==> src/rtl/reorder_buffer.sv <==
// In-order retirement buffer: allocates tags at issue, collects writeback results,
// retires one entry per cycle to the register file and flushes on a head mispredict.
module reorder_buffer #(
    parameter int ROB_WIDTH_BIT = 4,
    parameter int REG_ID_BIT    = 5
) (
    input  logic                     clk_in,
    input  logic                     rst_in,
    input  logic                     rdy_in,
    input  logic                     issue_en,
    input  logic [REG_ID_BIT-1:0]    issue_rd,
    input  logic                     issue_is_branch,
    input  logic                     issue_pred_taken,
    input  logic [31:0]              issue_alt_pc,
    output logic                     full,
    output logic [ROB_WIDTH_BIT-1:0] tail_id,
    input  logic                     wb_en,
    input  logic [ROB_WIDTH_BIT-1:0] wb_id,
    input  logic [31:0]              wb_value,
    input  logic                     wb_taken,
    input  logic [ROB_WIDTH_BIT-1:0] query1_id,
    input  logic [ROB_WIDTH_BIT-1:0] query2_id,
    output logic                     query1_ready,
    output logic                     query2_ready,
    output logic [31:0]              query1_value,
    output logic [31:0]              query2_value,
    output logic                     commit_en,
    output logic [REG_ID_BIT-1:0]    commit_reg,
    output logic [ROB_WIDTH_BIT-1:0] commit_rob_id,
    output logic [31:0]              commit_value,
    output logic                     flush,
    output logic [31:0]              flush_pc
);

    localparam int DEPTH = 2 ** ROB_WIDTH_BIT;
    localparam logic [ROB_WIDTH_BIT:0] DEPTH_CNT = (ROB_WIDTH_BIT + 1)'(DEPTH);

    logic [DEPTH-1:0]      valid_q, ready_q, is_branch_q, pred_taken_q, taken_q;
    logic [REG_ID_BIT-1:0] rd_q     [DEPTH];
    logic [31:0]           alt_pc_q [DEPTH];
    logic [31:0]           value_q  [DEPTH];

    logic [ROB_WIDTH_BIT-1:0] head_q, head_d, tail_q, tail_d;
    logic [ROB_WIDTH_BIT:0]   count_q, count_d;

    logic                     commit_en_q, commit_en_d;
    logic [REG_ID_BIT-1:0]    commit_reg_q, commit_reg_d;
    logic [ROB_WIDTH_BIT-1:0] commit_rob_id_q, commit_rob_id_d;
    logic [31:0]              commit_value_q, commit_value_d;
    logic                     flush_q, flush_d;
    logic [31:0]              flush_pc_q, flush_pc_d;

    logic head_done, commit_fire, flush_fire, issue_fire, wb_fire;
    logic q1_bypass, q2_bypass;

    assign full    = (count_q == DEPTH_CNT);
    assign tail_id = tail_q;

    assign head_done   = valid_q[head_q] & ready_q[head_q];
    assign commit_fire = rdy_in & head_done;
    assign flush_fire  = commit_fire & is_branch_q[head_q]
                         & (taken_q[head_q] != pred_taken_q[head_q]);
    // A full buffer refuses issue even when the head retires this cycle.
    assign issue_fire  = rdy_in & issue_en & ~full & ~flush_fire;
    assign wb_fire     = rdy_in & wb_en & valid_q[wb_id] & ~flush_fire;

    assign q1_bypass    = wb_en & (wb_id == query1_id) & valid_q[query1_id];
    assign q2_bypass    = wb_en & (wb_id == query2_id) & valid_q[query2_id];
    assign query1_ready = (valid_q[query1_id] & ready_q[query1_id]) | q1_bypass;
    assign query2_ready = (valid_q[query2_id] & ready_q[query2_id]) | q2_bypass;
    assign query1_value = q1_bypass ? wb_value : (query1_ready ? value_q[query1_id] : 32'd0);
    assign query2_value = q2_bypass ? wb_value : (query2_ready ? value_q[query2_id] : 32'd0);

    always_comb begin
        head_d  = head_q;
        tail_d  = tail_q;
        count_d = count_q;
        if (flush_fire) begin
            head_d  = '0;
            tail_d  = '0;
            count_d = '0;
        end else begin
            if (issue_fire)  tail_d = tail_q + 1'b1;
            if (commit_fire) head_d = head_q + 1'b1;
            count_d = count_q + {{ROB_WIDTH_BIT{1'b0}}, issue_fire}
                              - {{ROB_WIDTH_BIT{1'b0}}, commit_fire};
        end
    end

    always_comb begin
        commit_en_d     = 1'b0;
        commit_reg_d    = commit_reg_q;
        commit_rob_id_d = commit_rob_id_q;
        commit_value_d  = commit_value_q;
        flush_d         = 1'b0;
        flush_pc_d      = flush_pc_q;
        if (commit_fire && !is_branch_q[head_q] && rd_q[head_q] != '0) begin
            commit_en_d     = 1'b1;
            commit_reg_d    = rd_q[head_q];
            commit_rob_id_d = head_q;
            commit_value_d  = value_q[head_q];
        end
        if (flush_fire) begin
            flush_d    = 1'b1;
            flush_pc_d = alt_pc_q[head_q];
        end
    end

    always_ff @(posedge clk_in) begin
        if (rst_in) begin
            head_q          <= '0;
            tail_q          <= '0;
            count_q         <= '0;
            commit_en_q     <= 1'b0;
            commit_reg_q    <= '0;
            commit_rob_id_q <= '0;
            commit_value_q  <= '0;
            flush_q         <= 1'b0;
            flush_pc_q      <= '0;
        end else begin
            head_q          <= head_d;
            tail_q          <= tail_d;
            count_q         <= count_d;
            commit_en_q     <= commit_en_d;
            commit_reg_q    <= commit_reg_d;
            commit_rob_id_q <= commit_rob_id_d;
            commit_value_q  <= commit_value_d;
            flush_q         <= flush_d;
            flush_pc_q      <= flush_pc_d;
        end
    end

    // Payload fields need no reset: an entry is only read while its valid bit is set.
    always_ff @(posedge clk_in) begin
        if (rst_in) begin
            valid_q <= '0;
            ready_q <= '0;
        end else if (flush_fire) begin
            valid_q <= '0;
        end else begin
            if (commit_fire) valid_q[head_q] <= 1'b0;
            if (issue_fire) begin
                valid_q[tail_q]      <= 1'b1;
                ready_q[tail_q]      <= 1'b0;
                rd_q[tail_q]         <= issue_rd;
                is_branch_q[tail_q]  <= issue_is_branch;
                pred_taken_q[tail_q] <= issue_pred_taken;
                alt_pc_q[tail_q]     <= issue_alt_pc;
            end
            if (wb_fire) begin
                ready_q[wb_id] <= 1'b1;
                value_q[wb_id] <= wb_value;
                taken_q[wb_id] <= wb_taken;
            end
        end
    end

    assign commit_en     = commit_en_q;
    assign commit_reg    = commit_reg_q;
    assign commit_rob_id = commit_rob_id_q;
    assign commit_value  = commit_value_q;
    assign flush         = flush_q;
    assign flush_pc      = flush_pc_q;

endmodule

==> config.mk <==
export PLATFORM = ihp-sg13g2
export DESIGN_NAME = reorder_buffer
export DESIGN_NICKNAME = d
export VERILOG_FILES = /design/src/rtl/reorder_buffer.sv
export SDC_FILE = /design/constraint.sdc
export NUM_CORES = 2
export LEC_CHECK = 0
export ABC_AREA = 1
export BUFFER_PORTS_ARGS = -buffer_cell sg13g2_buf_4
export CELL_PAD_IN_SITES_DETAIL_PLACEMENT = 0
export CELL_PAD_IN_SITES_GLOBAL_PLACEMENT = 1
export CORE_MARGIN = 20
export CORE_UTILIZATION = 53
export CTS_CLUSTER_DIAMETER = 60
export DETAILED_ROUTE_END_ITERATION = 10
export PLACE_DENSITY_LB_ADDON = 0.05
export SLEW_MARGIN = 10
export SYNTH_ARGS = -nofsm -noshare
export SYNTH_HDL_FRONTEND = slang
export SYNTH_SLANG_ARGS = --single-unit
==> constraint.sdc <==
create_clock -name clk_in -period 4.5 [get_ports clk_in]
set_clock_uncertainty 0.05 [all_clocks]
set_input_delay 0.9 -clock clk_in [delete_from_list [all_inputs] [get_ports clk_in]]
set_output_delay 0.9 -clock clk_in [all_outputs]
set_load 0.03 [all_outputs]
# Word-level counts from Yosys, hierarchy flattened
# Memories as Yosys holds them, arrays and structs flattened. A register that Yosys moved wholly into a read port is not among the register bits.
# Index checks and enable logic that the tools add are counted.
dict set report word_totals {
  reg_bits 104
  mem_bits_rw 1104
  input_bits 89
  out_inout_bits 146
  word_cells 121
  mem_count 3
}
# memory depth width rd rd_clocked_by_memory_dff wr line
set mem_list {}
lappend mem_list {alt_pc_q 16 32 1 1 1 40} ;# logic [31:0] alt_pc_q [DEPTH];
lappend mem_list {value_q 16 32 3 1 1 41} ;# logic [31:0] value_q [DEPTH];
lappend mem_list {rd_q 16 5 1 1 1 39} ;# logic [REG_ID_BIT-1:0] rd_q [DEPTH];
dict set report op_classes {
  add_sub_neg 4
  magnitude_cmp 8
  eq_ne 4
  mux 53
  n_bitwise 27
  reduce_logical 10
}
# cell n
set ops {}
lappend ops {{$mux 16} 8}
lappend ops {{$mux 32} 4}
lappend ops {{$bwmux 16} 3}
lappend ops {{$bmux 1 s4} 10}
lappend ops {{$and 16x16->16} 2}
lappend ops {{$not 16->16} 2}
lappend ops {{$or 16x16->16} 2}
lappend ops {{$lt 4x5->1 const B} 5}
lappend ops {{$mux 1} 23}
lappend ops {{$and 1x1->1} 16}
lappend ops {{$demux 1 s4} 3}
lappend ops {{$ge 4x1->1 const B} 3}
lappend ops {{$add 4x1->4 const B} 2}
lappend ops {{$eq 4x4->1} 2}
lappend ops {{$mux 4} 2}
lappend ops {{$reduce_and 3->1} 2}
lappend ops {{$add 5x1->5} 1}
lappend ops {{$eq 5x5->1 const B} 1}
lappend ops {{$logic_and 1x1->1} 5}
lappend ops {{$reduce_bool 5->1} 1}
lappend ops {{$sub 5x1->5} 1}
lappend ops {{$not 1->1} 3}
lappend ops {{$or 1x1->1} 2}
lappend ops {{$reduce_or 2->1} 1}
lappend ops {{other kinds (2)} 2}

# Depth between registers and ports, before layout
dict set report logic_depth {
  word_depth 13
  mapped_depth 24
  mapped_depth_nobuf 18
}

# Worst setup path before layout
# No wires, ideal clock.
dict set report synth_path {
  kind {input-to-output}
  from {input query2_id[2]}
  to {output query2_value[18]}
  arrival_time_ps 2268
  required_ps 3550
  path_slack_ps 1282
  path_stages 15
  path_buffers 6
  cell_sequence {buf_2 > buf_2 > buf_2 > o21ai_1 > o21ai_1 > nand2_1 > nand3_1 > a22oi_1 > buf_1 > nor2_1 > inv_1 > buf_2 > buf_2 > nand3b_1 > o21ai_1}
}
dict set report synth_between {
  elab_chain_cells 6
  elab_cells_between_ends 12
  cone_classes {1 x eq/ne; 6 x mux; 4 x bitwise; 1 x memory}
}
# item line
set synth_lines {}
lappend synth_lines {{start: declaration} 22} ;# input logic [ROB_WIDTH_BIT-1:0] query2_id,
lappend synth_lines {{$bmux 1 s4 (tied with other cells)} {68, 70}}
lappend synth_lines {{$mux 1 (not written as such) (tied with other cells)} {68, 70}}
lappend synth_lines {{$and 1x1->1 (on tied branches)} {70, 68}}
lappend synth_lines {{$or 1x1->1 (*)} 70} ;# assign query2_ready = (valid_q[query2_id] & ready_q[query2_id]) | q2_bypass;
lappend synth_lines {{net query2_ready} 24} ;# output logic query2_ready,
lappend synth_lines {{$mux 32 (*) (2 in a row)} 72} ;# assign query2_value = q2_bypass ? wb_value : (query2_ready ? value_q[query2_id] : 32'd0);
lappend synth_lines {{end: declaration} 26} ;# output logic [31:0] query2_value,
# The timed path passes the listed nets; every way through them passes the cells marked *. The select of a mux whose other input is x is not followed.

# Worst setup path in the final report
dict set report layout_path {
  from {input query1_id[2]}
  to {output query1_value[26]}
}
dict set report layout_between {
  elab_chain_cells 6
  elab_cells_between_ends 12
  cone_classes {1 x eq/ne; 6 x mux; 4 x bitwise; 1 x memory}
}
# item line
set layout_lines {}
lappend layout_lines {{start: declaration} 21} ;# input logic [ROB_WIDTH_BIT-1:0] query1_id,
lappend layout_lines {{$bmux 1 s4 (tied with other cells)} {67, 69}}
lappend layout_lines {{$mux 1 (not written as such) (tied with other cells)} {67, 69}}
lappend layout_lines {{$and 1x1->1 (on tied branches)} {69, 67}}
lappend layout_lines {{$or 1x1->1} 69} ;# assign query1_ready = (valid_q[query1_id] & ready_q[query1_id]) | q1_bypass;
lappend layout_lines {{$mux 32} 71} ;# assign query1_value = q1_bypass ? wb_value : (query1_ready ? value_q[query1_id] : 32'd0);
lappend layout_lines {{$mux 32 (*)} 71}
lappend layout_lines {{end: declaration} 25} ;# output logic [31:0] query1_value,
# Every way passes the cells marked *; elsewhere a longest branch is shown, timed or not. The select of a mux whose other input is x is not followed.

==> metrics.cfg <==
[sta]
slew_headroom_pct = 62.22
rsz0062_at_grt = false
finalCriticalPeriod_ns = 4.290
tightest_slew_ns = 0.9474
fanout_violations = 1
drv_slew = 0
fin_crit_sh_pct = 95.34
setup_tns_ns = 0
clock.fmax_mhz = 233.1
final_hold_viol_count = 0
setup_violations = 0

[detailed_routing]
drc_errors = 0
dr_total_vias = 66310
antenna_left = 0
drt_iter0_markers = 5112
drt-total-wl_um = 340200
viasPerCell = 6.533
drtPass1Iterations = 5
wire_per_inst_um = 33.53

[worst_hold_path]
hp-class = flop to flop

[floorplanning]
start_util_pct = 53.55
die_w_um = 524.7
chipHeight_um = 524.7
pin_count = 235
n_tap_cell = 0
row_count = 127
dieArea_mm2 = 0.2753
core-area_mm2 = 0.2325

[power]
leakage_nw = 6146
peakVddDrop_uv = 6946
powerDensity_mw_per_mm2 = 200.4

[synth]
synthMuxAreaShare_pct = 0.01458
synth_area_mm2 = 0.1245
yosys.area_share.simple_pct = 12.86
synth_seq_area_share_pct = 50.22
yosysWarnings = 1
ys_seq_elements = 1276
synth_comb_area_leader = compound AO/OA/AOI/OAI gates
synthCells = 8227
synth_cell_types = 33
synth_xor_area_share_pct = 0.1166
synth_compound_area_share_pct = 26.30
syn_avg_cell_area_um2 = 15.13

[placed_design]
place.gp.congestion = 0.5464
hpwl_um = 266400
io_buffers = 234
place_inst = 9851

[clock_tree]
cts_root_buf = buf_16
htreeDepth = 5
insertion_delay_ns = 0.44
cts_tree = done
cts_setup_buffers = 0
cts_resized = 0
cts_sinks = 1276
clkTransAtPathRegs_ns = 0.02
clk_path_buf_depth = 4
cts_hold_buf = 0
numCtsBuffers = 226

[global_routing]
grt_max_degree = 17
antenna_found_initial = 3
grt_pass1_wl_um = 493000
first_global_vias = 63580
grt_usage_pct = 15.50
gr-total-overflow = 0

[run_status]
outcome = finished, violations left
violations = fanout limit

[final_layout]
drive_above_1_share_pct = 5.804
area_growth_pct = 17.90
stdcell_count = 10150
layout_common_cells = 1,919 x o21ai_1, 1,390 x nand2_1, 1,276 x dfrbpq_1, 1,276 x tiehi, 1,124 x buf_1
nFillCells = 12110
largest_registers = alt_pc_q (512), value_q (512), rd_q (80)
nNetsFinal = 10170
antenna_cells = 0
final_common_cell = o21ai_1

[run]
drv_cap = 0

[critical_path]
cp.buffers_inverters = 6
slowest_delay_ns = 0.60
end_kind = primary output
crit_slowest_cell = a22oi_1
crit_chain = buf_4, buf_1, buf_1, buf_1, nand2_1, o21ai_1, a21oi_1, nand2_1, nand3_1, a22oi_1, buf_1, nand4_1, o21ai_1, buf_4
required_ns = 3.55
crit_fanout = 8
cp-start-kind = input pin
path_class = input pin to primary output
arrival_ns = 3.34
path_delay_family = buffers and inverters
path_common_cell = buf_1

layer usage:
layer   GRT usage, %  wire length [µm]
Metal2         35.92            158700
Metal3         25.67            154100
Metal4         1.233             25860
Metal5        0.1524              1636
worst min-delay path: cells and delay by family (launching register included):
kind,cells,cell delay (ns)
AO/OA/AOI/OAI,1,0.04
flip-flops,1,0.17
AND/OR/NAND/NOR,1,0.04
power breakdown:
part / total [W] / internal, W / switching [W]
clock network: 0.0121 / 0.00824 / 0.00386
registers: 0.0159 / 0.0158 / 0.000120
logic: 0.00138 / 0.000410 / 0.000965
total: 0.0294 / 0.0245 / 0.00495
per-stage QoR:
stage	cell area (µm²)	utilization [%]	hold slack, ns	power (W)	setup WS (ns)
6_report	146800	63.13	0.2367	0.02941	0.2095
5_1_grt	146800	63.13	0.2454	0.03003	0.06960
4_1_cts	146800	63.13	0.2365	0.02937	0.3167
3_5_place_dp	135000	58.05	0.2287	0.01737	0.3199
3_3_place_gp	135000	58.05	0.2266	0.01735	0.2982
2_1_floorplan	133700	-	0.2148	0.01688	1.282
worst paths after layout:
check	start	to	slack [ns]	cells past startpoint
worst max-delay path	query1_id[2]	query1_value[26]	0.21	14
worst min-delay path	alt_pc_q[13][7]	alt_pc_q[13][7]	0.24	2
worst max register to register	head_q[0]	commit_value[28]	0.88	20
worst min register to register	alt_pc_q[13][7]	alt_pc_q[13][7]	0.24	2
cells in the mapped netlist (all sizes together):
| library cell | count | share of area (%) |
|---|---|---|
| o21ai | 1919 | 14 |
| nand2 | 1407 | 8.3 |
| dfrbpq | 1276 | 50 |
| buf | 1045 | 8.6 |
| a21oi | 896 | 6.5 |
| a22oi | 552 | 4.8 |
| inv | 427 | 1.9 |
| nand3 | 236 | 1.7 |
| nor2 | 100 | 0.65 |
| nor3 | 74 | 0.54 |
| nor4 | 64 | 0.56 |
| a21o | 56 | 0.57 |
| nand4 | 40 | 0.35 |
| a221oi | 34 | 0.40 |
| nand3b | 33 | 0.34 |
| nand2b | 25 | 0.18 |
| nor2b | 14 | 0.10 |
| and3 | 11 | 0.11 |
| and2 | 6 | 0.044 |
| xor2 | 6 | 0.070 |
| xnor2 | 4 | 0.047 |
| mux2 | 1 | 0.015 |
| tiehi | 1 | 0.0058 |
logic make-up (layout without fill, tap and decap cells):
logic type | Yosys count | count (layout)
AOI/OAI and AO/OA | 3457 | 3457
xor gates and xnor gates | 10 | 10
buffers and inverters | 1472 | 2119
DFF | 1276 | 1276
muxes | 1 | 1
other | 1 | 1276
and+or+nand+nor | 2010 | 2010
area by class of cell:
class / count / area [µm²] / share of cell area (%)
clock buffer: 257 / 11530 / 7.854
clock inverter: 41 / 274.0 / 0.1867
inverter: 427 / 2370 / 1.614
multi-input combinational: 5478 / 48920 / 33.33
sequential: 1276 / 62510 / 42.59
tie: 1276 / 9261 / 6.309
timing repair buffer: 1394 / 11920 / 8.119
No activity file was read; power rests on OpenSTA's default activity.
